This design was run with a modified .lib file in place of the original IHP SG13G2 PDK's. Gate delays, capacitances and power were changed (see the excerpt below), so these are not the results of the original IHP SG13G2. The PDK's .lef, .gds and wire RC files are unchanged.

$ cat src/rtl/seq_pkg.sv
// Shared definitions for the 0110-preamble serial frame transmitter and detector.
package seq_pkg;

    typedef enum logic [2:0] {
        IDLE,
        PRE,
        DATA,
        PAR,
        GAP
    } state_e;

    localparam int unsigned SYNC_LEN = 4;
    localparam logic [SYNC_LEN-1:0] SYNC_PATTERN = 4'b0110;

    // Counter width for values 0..n-1, never narrower than one bit.
    function automatic int unsigned cnt_width(input int unsigned n);
        return (n <= 1) ? 1 : $clog2(n);
    endfunction

    function automatic int unsigned max3(input int unsigned a, input int unsigned b,
                                         input int unsigned c);
        int unsigned m;
        m = (a > b) ? a : b;
        return (m > c) ? m : c;
    endfunction

endpackage

$ cat src/rtl/bit_tick_gen.sv
// Bit-period divider: counts 0..CLKS_PER_BIT-1 and flags the wrap cycle.
module bit_tick_gen
    import seq_pkg::*;
#(
    parameter int unsigned CLKS_PER_BIT = 1
) (
    input  logic clk,
    input  logic rst,
    input  logic clr_i,
    output logic tick_c,
    output logic tick_next_c
);

    localparam int unsigned DIV_W = cnt_width(CLKS_PER_BIT);
    localparam logic [DIV_W-1:0] DIV_LAST = DIV_W'(CLKS_PER_BIT - 1);

    logic [DIV_W-1:0] div_q;
    logic [DIV_W-1:0] div_d;

    always_comb begin
        div_d = div_q + DIV_W'(1);
        if (clr_i || (div_q == DIV_LAST)) begin
            div_d = '0;
        end
    end

    always_ff @(posedge clk) begin
        if (rst) begin
            div_q <= '0;
        end else begin
            div_q <= div_d;
        end
    end

    // tick_next_c lets the owner register outputs that must line up with the wrap cycle.
    assign tick_c      = (div_q == DIV_LAST);
    assign tick_next_c = (div_d == DIV_LAST);

endmodule

$ cat src/rtl/seq_frame_tx.sv
// Serial frame transmitter: 0110 preamble, data MSB first, even parity, idle-high gap.
module seq_frame_tx
    import seq_pkg::*;
#(
    parameter int unsigned DATA_W       = 8,
    parameter int unsigned CLKS_PER_BIT = 1,
    parameter int unsigned GAP_BITS     = 2
) (
    input  logic              clk,
    input  logic              rst,
    input  logic [DATA_W-1:0] in_data,
    input  logic              in_valid,
    output logic              in_ready,
    output logic              tx,
    output logic              busy,
    output logic              done
);

    localparam int unsigned BIT_W = cnt_width(max3(SYNC_LEN, DATA_W, GAP_BITS));

    state_e            state_q, state_d;
    logic [BIT_W-1:0]  bit_q, bit_d;
    logic [DATA_W-1:0] shift_q, shift_d;
    logic              par_q, par_d;
    logic              tx_d, in_ready_d, busy_d, done_d;
    logic              accept_c, tick_c, tick_next_c;
    logic [1:0]        pre_idx_c;

    bit_tick_gen #(
        .CLKS_PER_BIT(CLKS_PER_BIT)
    ) u_tick (
        .clk        (clk),
        .rst        (rst),
        .clr_i      (accept_c),
        .tick_c     (tick_c),
        .tick_next_c(tick_next_c)
    );

    // Next state and next line value; outputs are registered from the next-state view.
    always_comb begin
        state_d    = state_q;
        bit_d      = bit_q;
        shift_d    = shift_q;
        par_d      = par_q;
        accept_c   = 1'b0;
        tx_d       = 1'b1;
        pre_idx_c  = '0;

        unique case (state_q)
            IDLE: begin
                if (in_valid) begin
                    accept_c = 1'b1;
                    state_d  = PRE;
                    bit_d    = '0;
                    shift_d  = in_data;
                    par_d    = ^in_data;
                end
            end
            PRE: begin
                if (tick_c) begin
                    if (bit_q == BIT_W'(SYNC_LEN - 1)) begin
                        state_d = DATA;
                        bit_d   = '0;
                    end else begin
                        bit_d = bit_q + BIT_W'(1);
                    end
                end
            end
            DATA: begin
                if (tick_c) begin
                    shift_d = shift_q << 1;
                    if (bit_q == BIT_W'(DATA_W - 1)) begin
                        state_d = PAR;
                        bit_d   = '0;
                    end else begin
                        bit_d = bit_q + BIT_W'(1);
                    end
                end
            end
            PAR: begin
                if (tick_c) begin
                    state_d = GAP;
                    bit_d   = '0;
                end
            end
            GAP: begin
                if (tick_c) begin
                    if (bit_q == BIT_W'(GAP_BITS - 1)) begin
                        state_d = IDLE;
                        bit_d   = '0;
                    end else begin
                        bit_d = bit_q + BIT_W'(1);
                    end
                end
            end
            default: begin
                state_d = IDLE;
                bit_d   = '0;
            end
        endcase

        pre_idx_c = 2'(SYNC_LEN - 1) - bit_d[1:0];
        unique case (state_d)
            PRE:     tx_d = SYNC_PATTERN[pre_idx_c];
            DATA:    tx_d = shift_d[DATA_W-1];
            PAR:     tx_d = par_d;
            default: tx_d = 1'b1;
        endcase

        in_ready_d = (state_d == IDLE);
        busy_d     = (state_d != IDLE);
        done_d     = (state_d == GAP) && (bit_d == BIT_W'(GAP_BITS - 1)) && tick_next_c;
    end

    always_ff @(posedge clk) begin
        if (rst) begin
            state_q  <= IDLE;
            bit_q    <= '0;
            tx       <= 1'b1;
            in_ready <= 1'b1;
            busy     <= 1'b0;
            done     <= 1'b0;
        end else begin
            state_q  <= state_d;
            bit_q    <= bit_d;
            tx       <= tx_d;
            in_ready <= in_ready_d;
            busy     <= busy_d;
            done     <= done_d;
        end
    end

    // Payload and parity are don't-care after reset, so they carry no reset.
    always_ff @(posedge clk) begin
        shift_q <= shift_d;
        par_q   <= par_d;
    end

endmodule

$ cat config.mk
export PLATFORM = ihp-sg13g2
export DESIGN_NAME = seq_frame_tx
export DESIGN_NICKNAME = d
export VERILOG_FILES = /design/src/rtl/seq_pkg.sv /design/src/rtl/bit_tick_gen.sv /design/src/rtl/seq_frame_tx.sv
export SDC_FILE = /design/constraint.sdc
export NUM_CORES = 1
export LEC_CHECK = 0
export ABC_AREA = 0
export BUFFER_PORTS_ARGS = -buffer_cell sg13g2_buf_2
export CAP_MARGIN = 10
export CORE_AREA = 20 20 83 86
export CTS_BUF_LIST = sg13g2_buf_16
export DETAILED_ROUTE_END_ITERATION = 8
export DIE_AREA = 0 0 103 106
export LIB_FILES = /design/modified/sg13g2_stdcell_typ_1p20V_25C.lib
export PLACE_DENSITY = 0.85
export SLEW_MARGIN = 20
export SYNTH_ARGS = -nofsm -noshare
export SYNTH_HDL_FRONTEND = slang
export SYNTH_SLANG_ARGS = --single-unit
$ cat constraint.sdc
create_clock -name clk -period 2.6 [get_ports clk]
set_input_delay 0.78 -clock clk [delete_from_list [all_inputs] [get_ports clk]]
set_output_delay 0.78 -clock clk [all_outputs]
set_load 0.1 [all_outputs]
$ cat ihp-sg13g2_excerpts/config.mk
# Some lines of ihp-sg13g2/config.mk
# The design's config.mk overrides what is set with ?=.
export DONT_USE_CELLS += \
sg13g2_lgcp_1 \
sg13g2_sighold \
sg13g2_slgcp_1 \
sg13g2_dfrbp_2
export IO_PLACER_V ?= Metal2
export IO_PLACER_H ?= Metal3
export CORE_MARGIN ?= 17.5
export PLACE_DENSITY ?= 0.65
export MIN_ROUTING_LAYER    ?= Metal2
export MAX_ROUTING_LAYER    ?= Metal5
$ cat ihp-sg13g2_excerpts/tech.lef
# Some lines of ihp-sg13g2/lef/sg13g2_tech.lef
LAYER Metal2
  TYPE ROUTING ;
  DIRECTION VERTICAL ;
  PITCH 0.48 ;
  WIDTH 0.20 ;
END Metal2
LAYER Metal3
  TYPE ROUTING ;
  DIRECTION HORIZONTAL ;
  PITCH 0.42 ;
  WIDTH 0.20 ;
END Metal3
LAYER Metal4
  TYPE ROUTING ;
  DIRECTION VERTICAL ;
  PITCH 0.48 ;
  WIDTH 0.20 ;
END Metal4
LAYER Metal5
  TYPE ROUTING ;
  DIRECTION HORIZONTAL ;
  PITCH 0.42 ;
  WIDTH 0.20 ;
END Metal5
# Some lines of ihp-sg13g2/lef/sg13g2_stdcell.lef
SITE CoreSite
  CLASS CORE ;
  SIZE 0.48 BY 3.78 ;
END CoreSite
$ cat ihp-sg13g2_excerpts/setRC.tcl
# Some lines of ihp-sg13g2/setRC.tcl
# Resistance in kohm and capacitance in pF, per um of wire. Final timing uses extracted values instead.
set_layer_rc -layer Metal2 -resistance 2.53519E-03 -capacitance 1.69121E-04
set_layer_rc -layer Metal3 -resistance 1.54329E-03 -capacitance 1.82832E-04
set_layer_rc -layer Metal4 -resistance 6.31424E-04 -capacitance 1.66454E-04
set_layer_rc -layer Metal5 -resistance 6.84051E-04 -capacitance 8.57431E-05
set_wire_rc -signal -resistance 2.07259E-03 -capacitance 1.73072E-04
set_wire_rc -clock -resistance 2.48603E-03 -capacitance 1.44812E-04
$ cat ihp-sg13g2_excerpts/modified/cells.lib
/* modified .lib (not the original values) */
/* Excerpt of the modified library that the flow read. It holds, for a selection of cell families,
   the type with the most instances after synthesis of run 1. It also covers part of the worst setup
   path after layout of run 1. Some of that path's arcs have their delay table, with only the index
   points near the path's slews and loads. Where several tables fit an arc's edges, the slowest sets
   its delay; tables that set no delay on this path are left out. The other tables are samples, cut
   to their first index points. Everything else is left out. */
/* /design/modified/sg13g2_stdcell_typ_1p20V_25C.lib (modified) */
library (sg13g2_stdcell_typ_1p20V_25C) {
  delay_model : table_lookup;
  capacitive_load_unit (1,pf);
  leakage_power_unit : "1pW";
  time_unit : "1ns";
  voltage_unit : "1V";
  nom_voltage : 1.2;
  power_lut_template (POWER_7x7ds1) {
    variable_1 : input_transition_time;
    variable_2 : total_output_net_capacitance;
  }
  lu_table_template (TIMING_DELAY_7x7ds1) {
    variable_1 : input_net_transition;
    variable_2 : total_output_net_capacitance;
  }
  power_lut_template (passive_POWER_7x1ds1) {
    variable_1 : input_transition_time;
  }
  cell (sg13g2_a22oi_1) {
    area : 10.8486;
    cell_leakage_power : 76.3758;
    pin (Y) {
      direction : "output";
      function : "!((A1*A2)+(B1*B2))";
      timing () {
        related_pin : "B1";
        timing_sense : negative_unate;
        timing_type : combinational;
        when : "(A1 * !A2)";
        cell_rise (TIMING_DELAY_7x7ds1) {
          index_1 ("0.0186, 0.0966, 0.174");
          index_2 ("0.001, 0.0234");
          values ( \
            "0.0610031, 0.202535", \
            "0.0937252, 0.240993", \
            "0.116045, 0.277808" \
          );
        }
      }
      internal_power () {
        related_pin : "B2";
        rise_power (POWER_7x7ds1) {
          index_1 ("0.0186, 0.0966, 0.174");
          index_2 ("0.001, 0.0234");
          values ( \
            "0.00360572, 0.0039462", \
            "0.00323674, 0.00363113", \
            "0.00330976, 0.00360408" \
          );
        }
      }
    }
    pin (A1) {
      direction : "input";
      capacitance : 0.00394158;
    }
    pin (A2) {
      direction : "input";
      capacitance : 0.00393153;
    }
    pin (B1) {
      direction : "input";
      capacitance : 0.00385809;
    }
    pin (B2) {
      direction : "input";
      capacitance : 0.00382955;
    }
  }
  cell (sg13g2_and2_1) {
    area : 9.072;
    cell_leakage_power : 132.106;
    pin (X) {
      direction : "output";
      function : "(A*B)";
      timing () {
        related_pin : "A";
        timing_sense : positive_unate;
        timing_type : combinational;
        cell_rise (TIMING_DELAY_7x7ds1) {
          index_1 ("0.0186, 0.0966");
          index_2 ("0.001, 0.0234, 0.039");
          values ( \
            "0.0643086, 0.13103, 0.173421", \
            "0.0955326, 0.163198, 0.205516" \
          );
        }
      }
    }
    pin (A) {
      direction : "input";
      capacitance : 0.0032799;
    }
    pin (B) {
      direction : "input";
      capacitance : 0.00327159;
    }
  }
  cell (sg13g2_buf_2) {
    area : 9.072;
    pin (X) {
      direction : "output";
      function : "A";
      timing () {
        related_pin : "A";
        timing_sense : positive_unate;
        timing_type : combinational;
        cell_rise (TIMING_DELAY_7x7ds1) {
          index_1 ("0.0186, 0.0966");
          index_2 ("0.001, 0.0468");
          values ( \
            "0.0504615, 0.113582", \
            "0.0841576, 0.148251" \
          );
        }
      }
    }
    pin (A) {
      direction : "input";
      capacitance : 0.00290738;
    }
  }
  cell (sg13g2_buf_4) {
    area : 14.5152;
    cell_leakage_power : 357.595;
    pin (X) {
      direction : "output";
      function : "A";
    }
    pin (A) {
      direction : "input";
      capacitance : 0.00410939;
    }
  }
  cell (sg13g2_dfrbpq_1) {
    area : 48.9888;
    cell_leakage_power : 326.73;
    pin (Q) {
      direction : "output";
      function : "IQ";
      timing () {
        related_pin : "CLK";
        timing_sense : non_unate;
        timing_type : rising_edge;
        cell_rise (TIMING_DELAY_7x7ds1) {
          index_1 ("0.0186, 0.0966, 0.174");
          index_2 ("0.001, 0.0234, 0.039");
          values ( \
            "0.121923, 0.172814, 0.2066", \
            "0.151229, 0.202568, 0.236445", \
            "0.171251, 0.222495, 0.256363" \
          );
        }
      }
    }
    pin (CLK) {
      direction : "input";
      capacitance : 0.00360058;
      internal_power () {
        rise_power (passive_POWER_7x1ds1) {
          index_1 ("0.0186, 0.0966, 0.174");
          values ( \
            "0.00905838, 0.00874161, 0.00876326" \
          );
        }
      }
    }
    pin (D) {
      direction : "input";
      capacitance : 0.00184551;
    }
    pin (RESET_B) {
      direction : "input";
      capacitance : 0.00661266;
    }
    ff (IQ,IQN) {
      clear : "RESET_B'";
      clocked_on : "CLK";
      next_state : "D";
    }
  }
  cell (sg13g2_inv_1) {
    area : 5.4432;
    cell_leakage_power : 46.6224;
    pin (Y) {
      direction : "output";
      function : "!(A)";
      timing () {
        related_pin : "A";
        timing_sense : negative_unate;
        timing_type : combinational;
        cell_fall (TIMING_DELAY_7x7ds1) {
          index_1 ("0.0186, 0.0966");
          index_2 ("0.001, 0.0234, 0.039");
          values ( \
            "0.0139187, 0.0505037, 0.0746256", \
            "0.0277789, 0.082495, 0.108837" \
          );
        }
      }
    }
    pin (A) {
      direction : "input";
      capacitance : 0.00352696;
    }
  }
  cell (sg13g2_mux2_1) {
    area : 18.144;
    cell_leakage_power : 224.168;
    pin (X) {
      direction : "output";
      function : "(!S*A0)+(S*A1)";
      timing () {
        related_pin : "A1";
        timing_sense : positive_unate;
        timing_type : combinational;
        cell_fall (TIMING_DELAY_7x7ds1) {
          index_1 ("0.0186, 0.0966");
          index_2 ("0.001, 0.0234");
          values ( \
            "0.113482, 0.200969", \
            "0.15055, 0.239191" \
          );
        }
      }
    }
    pin (A0) {
      direction : "input";
      capacitance : 0.00350349;
    }
    pin (A1) {
      direction : "input";
      capacitance : 0.00363461;
    }
    pin (S) {
      direction : "input";
      capacitance : 0.00636339;
    }
  }
  cell (sg13g2_nand2_1) {
    area : 7.2576;
    cell_leakage_power : 47.9349;
    pin (Y) {
      direction : "output";
      function : "!(A*B)";
      timing () {
        related_pin : "A";
        timing_sense : negative_unate;
        timing_type : combinational;
        cell_rise (TIMING_DELAY_7x7ds1) {
          index_1 ("0.0186, 0.0966, 0.174");
          index_2 ("0.001, 0.0234");
          values ( \
            "0.016357, 0.0625394", \
            "0.031468, 0.0932494", \
            "0.0390091, 0.117582" \
          );
        }
      }
    }
    pin (A) {
      direction : "input";
      capacitance : 0.00415574;
    }
    pin (B) {
      direction : "input";
      capacitance : 0.00428849;
    }
  }
  cell (sg13g2_nor2_1) {
    area : 7.2576;
    pin (Y) {
      direction : "output";
      function : "!(A+B)";
      timing () {
        related_pin : "B";
        timing_sense : negative_unate;
        timing_type : combinational;
        cell_fall (TIMING_DELAY_7x7ds1) {
          index_1 ("0.0966, 0.174, 0.3294, 0.6408");
          index_2 ("0.001, 0.0234, 0.039");
          values ( \
            "0.0315334, 0.0874401, 0.114749", \
            "0.0398168, 0.112535, 0.144677", \
            "0.0502745, 0.150058, 0.191483", \
            "0.0637463, 0.204973, 0.261395" \
          );
        }
      }
    }
    pin (A) {
      direction : "input";
      capacitance : 0.00340556;
    }
    pin (B) {
      direction : "input";
      capacitance : 0.00326935;
    }
  }
  cell (sg13g2_nor2b_1) {
    area : 9.072;
    cell_leakage_power : 97.6935;
    pin (Y) {
      direction : "output";
      function : "!(A+!B_N)";
    }
    pin (A) {
      direction : "input";
      capacitance : 0.0032743;
    }
    pin (B_N) {
      direction : "input";
      capacitance : 0.00253784;
    }
  }
  cell (sg13g2_o21ai_1) {
    area : 9.072;
    cell_leakage_power : 79.7832;
    pin (Y) {
      direction : "output";
      function : "!((A1+A2)*B1)";
      timing () {
        related_pin : "A1";
        timing_sense : negative_unate;
        timing_type : combinational;
        cell_rise (TIMING_DELAY_7x7ds1) {
          index_1 ("0.0186, 0.0966");
          index_2 ("0.001, 0.0234, 0.039");
          values ( \
            "0.0641678, 0.214682, 0.317745", \
            "0.0915344, 0.245791, 0.349125" \
          );
        }
      }
      internal_power () {
        related_pin : "B1";
        rise_power (POWER_7x7ds1) {
          index_1 ("0.0186, 0.0966");
          index_2 ("0.001, 0.0234");
          values ( \
            "0.00239933, 0.00312693", \
            "0.00218205, 0.00279254" \
          );
        }
      }
    }
    pin (A1) {
      direction : "input";
      capacitance : 0.00488875;
    }
    pin (A2) {
      direction : "input";
      capacitance : 0.00484387;
    }
    pin (B1) {
      direction : "input";
      capacitance : 0.00465396;
    }
  }
  cell (sg13g2_or2_2) {
    area : 10.8864;
    cell_leakage_power : 176.525;
    pin (X) {
      direction : "output";
      function : "(A+B)";
      timing () {
        related_pin : "A";
        timing_sense : positive_unate;
        timing_type : combinational;
        cell_rise (TIMING_DELAY_7x7ds1) {
          index_1 ("0.0186, 0.0966, 0.174");
          index_2 ("0.001, 0.0468");
          values ( \
            "0.0665774, 0.138187", \
            "0.108122, 0.1805", \
            "0.136502, 0.211023" \
          );
        }
      }
    }
    pin (A) {
      direction : "input";
      capacitance : 0.00255433;
    }
    pin (B) {
      direction : "input";
      capacitance : 0.00237498;
    }
  }
  cell (sg13g2_tiehi) {
    area : 7.2576;
    cell_leakage_power : 43.5496;
    pin (L_HI) {
      direction : "output";
      function : "1";
    }
  }
  cell (sg13g2_xnor2_1) {
    area : 14.5152;
    cell_leakage_power : 196.715;
    pin (Y) {
      direction : "output";
      function : "!(A^B)";
      timing () {
        related_pin : "A";
        timing_sense : non_unate;
        timing_type : combinational;
        cell_rise (TIMING_DELAY_7x7ds1) {
          index_1 ("0.0186, 0.0966");
          index_2 ("0.001, 0.0234, 0.039");
          values ( \
            "0.0380773, 0.13049, 0.193443", \
            "0.0573565, 0.153008, 0.216215" \
          );
        }
      }
    }
    pin (A) {
      direction : "input";
      capacitance : 0.00674615;
    }
    pin (B) {
      direction : "input";
      capacitance : 0.00610597;
    }
  }
}
The following results are with the modified .lib, not the original.
After elaboration in Yosys (flattened, before gate mapping)
Index checks and enable logic that the tools add are counted.
{ "word_totals": {"wordCells": 68, "reg_bits": 20, "in_bits": 11} }
{ "op_classes": {"n_eq_ne": 14, "reduce_logical": 9, "bitwise": 2, "add_sub_neg": 3, "mux": 29, "magnitude_cmp": 1} }
{ "ops": {"columns": ["operator", "n"], "rows": [
  ["$mux W3", 16],
  ["$pmux W3 S5", 2],
  ["$mux W8", 2],
  ["$pmux W8 S2", 1],
  ["$eq A3 B2 Y1 const B", 5],
  ["$eq A3 B1 Y1 const B", 4],
  ["$eq A3 B3 Y1 const B", 3],
  ["$reduce_xor A8 Y1", 1],
  ["$logic_not A3 Y1", 2],
  ["$mux W1", 6],
  ["$ne A2 B2 Y1 const B", 2],
  ["$add A3 B1 Y3 const B", 1],
  ["$lt A2 B3 Y1 const B", 1],
  ["$pmux W1 S3", 1],
  ["$reduce_and A3 Y1", 1],
  ["$reduce_bool A3 Y1", 1],
  ["$bmux W1 S2", 1],
  ["$logic_and A1 B1 Y1", 2],
  ["$not A1 Y1", 2],
  ["$reduce_bool A2 Y1", 1],
  ["$sub A2 B2 Y2 const A", 1],
  ["$add A1 B1 Y1 const B", 1],
  ["$logic_or A1 B1 Y1", 1]
]} }

Depth between registers and ports, before layout
Gate-level depths: netlist of run 1.
{ "logic_depth": {"depth_word": 8, "ltp_mapped": 6, "depth_no_buf": 5} }

Cells and area by module
Synthesis of run 1 repeated with hierarchy kept, for this count alone.
{ "unflattened": {"cells_unflattened": 133, "hier_area_um2": 2109.7} }
{ "by_module_without_submodules": {"columns": ["module", "area_per_inst_um2", "cells_per_inst", "instances"], "rows": [
  ["seq_frame_tx", 2088.0, 130, 1],
  ["bit_tick_gen", 21.8, 3, 1]
]} }

Least setup slack after synthesis of run 1
Ideal clock, no wire load.
{ "synth_path": {"path_kind": "input-to-reg", "start": "input in_valid", "end": "register tx", "arrival_ns": 1.370, "setup_ns": 0.101, "path_slack_ns": 1.129, "path_stages": 5, "t_required_ns": 2.499, "path_buffers": 0, "path_cell_list": "inv_1 -> a221oi_1 -> a21o_2 -> mux2_1 -> a22oi_1"} }
{ "synth_between": {"elab_chain_cells": 6, "word_cells_on_any_way": 15, "classes_between": "add/sub (1); eq/ne (3); mux (11)"} }
{ "synth_rtl": {"columns": ["item", "line_no", "source"], "rows": [
  ["start, declared", "seq_frame_tx.sv:12", "input logic in_valid,"],
  ["$mux W3", "seq_frame_tx.sv:51", "if (in_valid) begin"],
  ["$pmux W3 S5", "seq_frame_tx.sv:49", "unique case (state_q)"],
  ["$sub A2 B2 Y2", "seq_frame_tx.sv:102", "pre_idx_c = 2'(SYNC_LEN - 1) - bit_d[1:0];"],
  ["$bmux W1 S2", "seq_frame_tx.sv:104", "PRE: tx_d = SYNC_PATTERN[pre_idx_c];"],
  ["$mux W1 (implied by the code)", "seq_frame_tx.sv:104", null],
  ["$pmux W1 S3 *", "seq_frame_tx.sv:103", "unique case (state_d)"],
  ["end signal, assigned", "seq_frame_tx.sv:126", "tx <= tx_d;"],
  ["end, declared", "seq_frame_tx.sv:14", "output logic tx,"]
]} }
Every way passes the cells marked *; elsewhere a longest branch is shown, timed or not. The select of a mux whose other input is x is not followed.
A chain may end at the register's enable or synchronous reset.

Final worst setup path of run 1
Same ends and word-level chain as after synthesis.

Cells and area after synthesis of run 1, for the excerpt's cell types
{ "synth_cells_by_type": {"columns": ["lib_cell", "n", "total_area_um2"], "rows": [
  ["dfrbpq_1", 19, 930.8],
  ["a22oi_1", 19, 206.1],
  ["o21ai_1", 13, 117.9],
  ["and2_1", 9, 81.6],
  ["nor2b_1", 9, 81.6],
  ["xnor2_1", 8, 116.1],
  ["nand2_1", 8, 58.1],
  ["nor2_1", 8, 58.1],
  ["inv_1", 6, 32.7],
  ["buf_4", 4, 58.1],
  ["mux2_1", 2, 36.3],
  ["or2_2", 1, 10.9],
  ["tiehi", 1, 7.3],
  ["other types (15)", 31, 375.6],
  ["all cells", 138, 2171.1]
]} }

Slew, load and delay along the final worst setup path of run 1
Loads are pin plus wire capacitance. Wire resistance can move a delay away from a plain table lookup.
{ "layout_path_start": {"path_kind": "input-to-reg", "input_arrival_ns": 0.7800} }
{ "layout_path_arcs": {"columns": ["lib_cell", "arc", "edges", "wire_delay_in_ns", "input_slew_ns", "load_cap_pF", "arc_delay_ns", "t_out_ns"], "rows": [
  ["buf_2", "A->X", "rise->rise", 0.0000, 0.0001, 0.0208, 0.0695, 0.8495],
  ["inv_1", "A->Y", "rise->fall", 0.0001, 0.0463, 0.0252, 0.0646, 0.9143],
  ["buf_1", "A->X", "fall->fall", 0.0001, 0.0592, 0.0437, 0.1535, 1.0679],
  ["nor4_1", "A->Y", "fall->rise", 0.0003, 0.1260, 0.0141, 0.2224, 1.2906],
  ["nor2_1", "B->Y", "rise->fall", 0.0001, 0.2086, 0.0084, 0.0681, 1.3587],
  ["mux2_1", "A1->X", "fall->fall", 0.0001, 0.0478, 0.0047, 0.1418, 1.5006],
  ["a22oi_1", "B1->Y", "fall->rise", 0.0000, 0.0474, 0.0024, 0.0819, 1.5826]
]} }
{ "layout_capture": {"arrival_ns": 1.5826, "t_required_ns": 2.6195, "path_slack_ns": 1.0370} }

The following results are with the modified .lib, not the original.
==> impl_metrics.toml, run 1 <==
[status]
status = "completed"

[floorplanning]
chipHeight_um = 106
dieArea_um2 = 10900
rows = 16
core_um2 = 3770
pin_count = 15
fp.dieW_um = 103
nWellTaps = 0
start_util_pct = 57.5

[final_layout]
multi_input_area_um2 = 1060
nets = 188
regArea_um2 = 931
nFillCells = 196
drive_gt1_share_pct = 13.6
finish.utilization_pct = 68.5
antenna_cells = 0
area_growth_pct = 19.0

[place]
gp_congestion = 0.472
place_hpwl_mm = 2.86
portBuffers = 14
post-place-ws_ps = 941

[timing]
drv_fanout = 0
min_period_ps = 1560
fin_ws_ps = 1040
tns_ps = 0
rsz0062_at_grt = "no"
finalSetupViolCount = 0
fin_skew_ps = 1.10
tightestPinTransition_ps = 209
hold_viol = 0
fin_crit_sh_pct = 60.1
maxSlewHeadroom_pct = 91.7
drv_slew = 0
max_freq_mhz = 640

[setup_path]
reg2regPathDepth = 5
start_kind = "input port"
worst-path-max-fanout = 8
crit_required_ps = 2620
crit_path_end_kind = "flop"
reg2reg_from = "state_q[1]"
r2r-end = "tx"
arrival_ps = 1580
r2r_slack_ps = 1480
worst-setup-path-type = "input port to flop"

[detailed_routing]
routed-via-count = 1092
routedWlPerCell_um = 22.1
drcViolationCount = 0
post_drt_via_cell_ratio = 6.20
firstDrtPassIters = 4
drt_wl_total_mm = 3.89
ant_nets = 0
drtIter0Drc = 66

[hold_path]
holdPathEnd = "shift_q[0]"
hp-start = "shift_q[0]"
hold_path_class = "flop to flop"
hold_depth = 2

[clock_network]
root_buffer = "buf_16"
htreeDepth = 2
clkTransAtPathRegs_ps = 20
numCtsBuffers = 5
clock_sinks = 19
post-cts-setup-buffers = 0
ctsHoldBuffers = 0
clkLatencyLatePin_ps = 120
cts_resized = 0
tritoncts = "done"
cts_buffer_depth = 2

[flow_run]
cap_viol_max_count = 0

[synth]
synth_area_leaders = "dfrbpq_1, a22oi_1, o21ai_1"
synth-seq-area-share_pct = 42.9
ys_types = 28
syn-cell-area_um2 = 2170
ys_warn_count = 1
yosysTopAreaCell = "dfrbpq_1"
synth-seq-cells = 19
syn_avg_cell_area_um2 = 15.7
synth_top_area_share_pct = 42.9
synth_ff_type = "dfrbpq_1"
syn_inst = 138

[grt]
grt_pass1_vias = 1042
overflow = 0
antenna_found_initial = 0
track_usage_pct = 5.43
grt_start_max_net_pins = 9
grt_first_pass_wirelength_mm = 6.45

[power]
power_leakage_nw = 68.2
p_per_area_nw_per_um2 = 353
ir_drop_mv = 5.10
## worst max-delay path by stage
stage / startpoint / endpoint / slack (ps) / depth (start not counted)
after floorplan: in_valid / tx / 1130 / 5
after global placement: in_valid / tx / 950 / 7
after detailed placement: in_valid / tx / 940 / 7
after CTS: in_valid / tx / 1060 / 7
after global routing: in_valid / tx / 960 / 7
final: in_valid / tx / 1040 / 7
## logic make-up (layout without fill, tap and decap cells)
family | Yosys count | after routing | synth area share, %
flip-flops | 19 | 19 | 42.9
buffers and inverters | 15 | 35 | 8.11
multiplexers | 2 | 2 | 1.67
XOR/XNOR | 10 | 10 | 6.69
other | 1 | 19 | 0.334
AND/OR/NAND/NOR | 45 | 45 | 18.4
AO/OA/AOI/OAI | 46 | 46 | 21.9
## cell usage after synthesis, types with 2 or more instances
cell type	number
inv_1	6
xor2_1	2
xnor2_1	8
and2_1	9
dfrbpq_1	19
nand2_1	8
nor4_1	2
o21ai_1	13
buf_1	2
a21oi_1	8
a21o_1	4
a22oi_1	19
nor2b_1	9
mux2_1	2
buf_8	3
buf_4	4
nand3b_1	2
nor2_1	8
## cell usage in the layout (no fill, tap or decap)
cell type	count
nand3b_1	2
tiehi	19
a21oi_1	8
nand3_1	1
mux2_1	2
inv_1	7
a22oi_1	19
xor2_1	2
o21ai_1	13
a21o_1	4
nand2b_1	1
nand2_1	8
nor2_1	8
and2_1	9
nor2b_2	1
nor2b_1	9
or2_2	1
dfrbpq_1	19
and2_2	1
buf_16	5
buf_1	9
a221oi_1	1
nor4_1	2
a21o_2	1
xnor2_1	8
buf_2	14
nor3_1	1
nor2_2	1
## where the power goes
| group | total [mW] | internal (mW) | switching [mW] |
|---|---|---|---|
| sequential | 0.370 | 0.355 | 0.0154 |
| combinational | 0.108 | 0.0424 | 0.0655 |
| clock | 0.434 | 0.326 | 0.108 |
| total | 0.912 | 0.723 | 0.189 |
## worst max-delay path: stages
cell and delay (ps):
buf_2 70, inv_1 60, buf_1 150, nor4_1 220
nor2_1 70, mux2_1 140, a22oi_1 80
## metrics by stage
stage | cell area [µm²] | cells | power (mW) | hold WS [ps]
global route | 2580 | 176 | 0.941 | 273
finish | 2580 | 176 | 0.912 | 250
detailed placement | 2350 | 170 | 0.478 | 245
floorplan | 2300 | 156 | 0.456 | 227
CTS | 2580 | 176 | 0.917 | 251
global placement | 2350 | 170 | 0.475 | 242
## area by class of cell
class | instances | share of cell area, %
sequential | 19 | 36.0
tie | 19 | 5.34
timing repair buffer | 23 | 7.44
multi-input combinational | 103 | 40.9
inverter | 6 | 1.26
clock buffer | 5 | 8.78
clock inverter | 1 | 0.211
## registers in the layout (all words and copies together), names as in the netlist
register / count
bit_q: 3
busy: 1
done: 1
in_ready: 1
par_q: 1
shift_q: 8
state_q: 3
tx: 1
## metal layers
metal   up-vias  wire [µm]  global-route usage (%)
Metal1      555          -                       -
Metal2      475       2150                    15.9
Metal3       62       1490                    7.04
Metal4        0        261                   0.230
Metal5        -          0                       0
(Power assumes the default switching activity.)
==> run 2: changes to the inputs <==
==> constraint.sdc (replaced) <==
create_clock -name clk -period 1.46 [get_ports clk]
set_input_delay 0.438 -clock clk [delete_from_list [all_inputs] [get_ports clk]]
set_output_delay 0.438 -clock clk [all_outputs]
set_load 0.1 [all_outputs]
The following results are with the modified .lib, not the original.
==> impl_metrics.toml, run 2 (synthesized netlist as in run 1, its figures left out) <==
[status]
status = "completed"

[grt]
grt_first_pass_wirelength_mm = 6.27
grt_start_max_net_pins = 9
antenna_found_initial = 0
track_usage_pct = 5.27
overflow = 0
grt_pass1_vias = 1065

[final_layout]
largestRegisters = "shift_q: 8 flops, bit_q: 3 flops, state_q: 3 flops"
regMostFlops = "shift_q"
largest_reg_flops = 8
antenna_cells = 0
layout_common_cells = "a22oi_1, dfrbpq_1, tiehi"
drive_gt1_share_pct = 13.6
nets = 189
area_growth_pct = 19.3

[clock_network]
root_buffer = "buf_16"
cts_buffer_depth = 2
htreeDepth = 2
ctsHoldBuffers = 0
clkTransAtPathRegs_ps = 20
numCtsBuffers = 5
post-cts-setup-buffers = 0
clkLatencyLatePin_ps = 120
clock_sinks = 19
cts_resized = 0
tritoncts = "done"

[floorplanning]
start_util_pct = 57.5
rows = 16
dieArea_um2 = 10900
nWellTaps = 0
pin_count = 15
fp.dieW_um = 103
chipHeight_um = 106
core_um2 = 3770

[timing]
maxSlewHeadroom_pct = 90.6
min_period_ps = 1220
tns_ps = 0
fin_ws_ps = 237
drv_fanout = 0
hold_viol = 0
finalSetupViolCount = 0
max_freq_mhz = 817
fin_skew_ps = 1.78
tightestPinTransition_ps = 236
rsz0062_at_grt = "no"
drv_slew = 0
fin_crit_sh_pct = 83.8

[power]
power_leakage_nw = 70.4
ir_drop_mv = 11.0
p_per_area_nw_per_um2 = 630

[detailed_routing]
drcViolationCount = 0
routed-via-count = 1111
drt_wl_total_mm = 3.92
routedWlPerCell_um = 22.1
drtIter0Drc = 86
post_drt_via_cell_ratio = 6.28
firstDrtPassIters = 4
ant_nets = 0

[hold_path]
hold_path_class = "flop to flop"

[place]
place_hpwl_mm = 3.04
portBuffers = 14
post-place-ws_ps = 124
gp_congestion = 0.475

[flow_run]
cap_viol_max_count = 0

[setup_path]
r2r_slack_ps = 300
crit_path_end_kind = "flop"
worst-setup-path-type = "input port to flop"
arrival_ps = 1240
worst-path-max-fanout = 6
start_kind = "input port"
crit_required_ps = 1480
-- run 2: worst paths after layout --
kind,from,endpoint,cells after the start
worst max-delay path,in_valid,tx,6
worst min-delay path,shift_q[0],shift_q[0],2
worst max register to register,state_q[0],tx,7
worst min register to register,shift_q[0],shift_q[0],2
-- run 2: layout make-up --
cell class / instances / area, µm²
Sequential cell: 19 / 931
Clock buffer: 5 / 227
Tie cell: 19 / 138
Timing Repair Buffer: 24 / 200
Clock inverter: 1 / 5.44
Fill cell: 183 / 1180
Multi-Input combinational cell: 103 / 1060
Inverter: 6 / 32.7
-- run 2: where the power goes --
group          switching (mW)  total [mW]  internal, mW
clock                   0.198       0.778         0.580
combinational           0.119       0.194        0.0757
sequential             0.0288       0.660         0.631
total                   0.346        1.63          1.29
-- run 2: metal layers --
| metal | wire length [µm] | GRT usage, % | vias up |
|---|---|---|---|
| Metal4 | 310 | 0 | 0 |
| Metal3 | 1500 | 6.75 | 62 |
| Metal5 | 0 | 0 | - |
| Metal2 | 2110 | 15.7 | 490 |
| Metal1 | - | - | 559 |
-- run 2: worst max-delay path, cell delays in order --
cell,delay [ps]
buf_2,70
inv_1,70
a221oi_1,230
a21o_2,160
mux2_1,190
a22oi_1,90
-- run 2: per-stage QoR --
step | utilization [%] | hold slack (ps) | instances | area (µm²) | power (mW)
3_3_place_gp | 62.5 | 238 | 171 | 2360 | 0.845
6_report | 68.7 | 256 | 177 | 2590 | 1.63
2_1_floorplan | - | 227 | 156 | 2300 | 0.812
4_1_cts | 68.7 | 256 | 177 | 2590 | 1.64
3_5_place_dp | 62.5 | 251 | 171 | 2360 | 0.853
5_1_grt | 68.7 | 272 | 177 | 2590 | 1.68
==> run 3: changes to the inputs <==
--- a/config.mk
+++ b/config.mk
@@ -8,12 +8,12 @@
 export ABC_AREA = 0
 export BUFFER_PORTS_ARGS = -buffer_cell sg13g2_buf_2
 export CAP_MARGIN = 10
-export CORE_AREA = 20 20 83 86
+export CORE_MARGIN = 20
+export CORE_UTILIZATION = 52
 export CTS_BUF_LIST = sg13g2_buf_16
 export DETAILED_ROUTE_END_ITERATION = 8
-export DIE_AREA = 0 0 103 106
 export LIB_FILES = /design/modified/sg13g2_stdcell_typ_1p20V_25C.lib
-export PLACE_DENSITY = 0.85
+export PLACE_DENSITY = 0.84
 export SLEW_MARGIN = 20
 export SYNTH_ARGS = -nofsm -noshare
 export SYNTH_HDL_FRONTEND = slang
==> constraint.sdc (replaced) <==
create_clock -name clk -period 1.1 [get_ports clk]
set_input_delay 0.33 -clock clk [delete_from_list [all_inputs] [get_ports clk]]
set_output_delay 0.33 -clock clk [all_outputs]
set_load 0.1 [all_outputs]
The following results are with the modified .lib, not the original.
==> impl_metrics.toml, run 3 (synthesized netlist as in run 1, its figures left out) <==
[clock_network]
htreeDepth = 2
cts_buffer_depth = 2
clock_sinks = 19
clkLatencyLatePin_ps = 120
clkTransAtPathRegs_ps = 20
root_buffer = "buf_16"
cts_resized = 0
tritoncts = "done"
ctsHoldBuffers = 0
post-cts-setup-buffers = 0
numCtsBuffers = 5

[place]
place_hpwl_mm = 2.89
portBuffers = 14
gp_congestion = 0.472
dp_cells = 179
postPlaceCellArea_um2 = 2420
post-place-ws_ps = -15.5

[final_layout]
fin_cells = 185
area_growth_pct = 22.1
largest_reg_flops = 8
finish.utilization_pct = 68.1
largestRegisters = "shift_q: 8 flops, bit_q: 3 flops, state_q: 3 flops"
finish.instance_area_um2 = 2650
antenna_cells = 0
drive_gt1_share_pct = 13.5
nets = 197
regMostFlops = "shift_q"
layout_common_cells = "a22oi_1, dfrbpq_1, tiehi"

[detailed_routing]
drcViolationCount = 0
drtIter0Drc = 76
post_drt_via_cell_ratio = 5.79
drt_wl_total_mm = 3.69
routedWlPerCell_um = 19.9
routed-via-count = 1071
ant_nets = 0
firstDrtPassIters = 4

[setup_path]
crit_required_ps = 1120
crit_path_end_kind = "flop"
worst-setup-path-type = "flop to flop"
reg2regPathDepth = 5
worst-path-max-fanout = 8
arrival_ps = 1060
start_kind = "flop"

[floorplanning]
dieArea_um2 = 10900
nWellTaps = 0
fp.dieW_um = 105
core_um2 = 3890
start_util_pct = 55.8
chipHeight_um = 105
rows = 16
pin_count = 15

[power]
p_sw_mw = 0.451
p_int_mw = 1.71
seqPwrFrac_pct = 40.4
ir_drop_mv = 6.09
finalPower_mw = 2.17
power_leakage_nw = 73.8
p_per_area_nw_per_um2 = 817
p_sw_share_pct = 20.9
combinationalPowerShare_pct = 12.0
pwr-share-clk_pct = 47.6

[timing]
worst_hold_slack_ps = 252
drv_fanout = 0
tightestPinTransition_ps = 202
tns_ps = 0
fin_crit_sh_pct = 94.7
maxSlewHeadroom_pct = 92.0
fin_skew_ps = 2.19
drv_slew = 0
finalSetupViolCount = 0
fin_ws_ps = 58.3
max_freq_mhz = 960
min_period_ps = 1040
hold_viol = 0
rsz0062_at_grt = "no"

[grt]
overflow = 0
grt_start_max_net_pins = 9
grt_first_pass_wirelength_mm = 6.10
grt_pass1_vias = 1078
antenna_found_initial = 0
track_usage_pct = 5.19

[hold_path]
hold_depth = 2
hold_path_class = "flop to flop"

[flow_run]
cap_viol_max_count = 0

[status]
status = "completed"
## run 3: worst paths after layout
check,startpoint,end,slack (ps)
setup / recovery,state_q[1],tx,60
hold / removal,shift_q[0],shift_q[0],250
setup reg to reg,state_q[1],tx,60
hold reg to reg,shift_q[0],shift_q[0],250
## run 3: per-layer routing
metal / share of wire [%] / global-route usage [%] / wire, µm
Metal5: 0 / 0 / 0
Metal2: 53 / 14.1 / 1970
Metal4: 6.4 / 0 / 237
Metal3: 40 / 7.57 / 1490
## run 3: cell type report
cell class | instances | area [µm²]
sequential | 19 | 931
multi-input combinational | 103 | 1060
fill | 192 | 1240
tie | 19 | 138
timing repair buffer | 32 | 259
clock inverter | 1 | 5.44
inverter | 6 | 32.7
clock buffer | 5 | 227
## run 3: critical path, stage by stage (launching register included)
cell      delay [ps]
dfrbpq_1         200
or2_2            170
a221oi_1         140
a21o_2           150
mux2_1           190
a22oi_1           90
## run 3: power by group through the flow
stage / sequential, mW / combinational, mW / clock, mW
6_report: 0.875 / 0.259 / 1.03
3_5_place_dp: 0.879 / 0.256 / 0
4_1_cts: 0.875 / 0.258 / 1.04
2_1_floorplan: 0.897 / 0.180 / 0
5_1_grt: 0.882 / 0.286 / 1.07
3_3_place_gp: 0.878 / 0.250 / 0
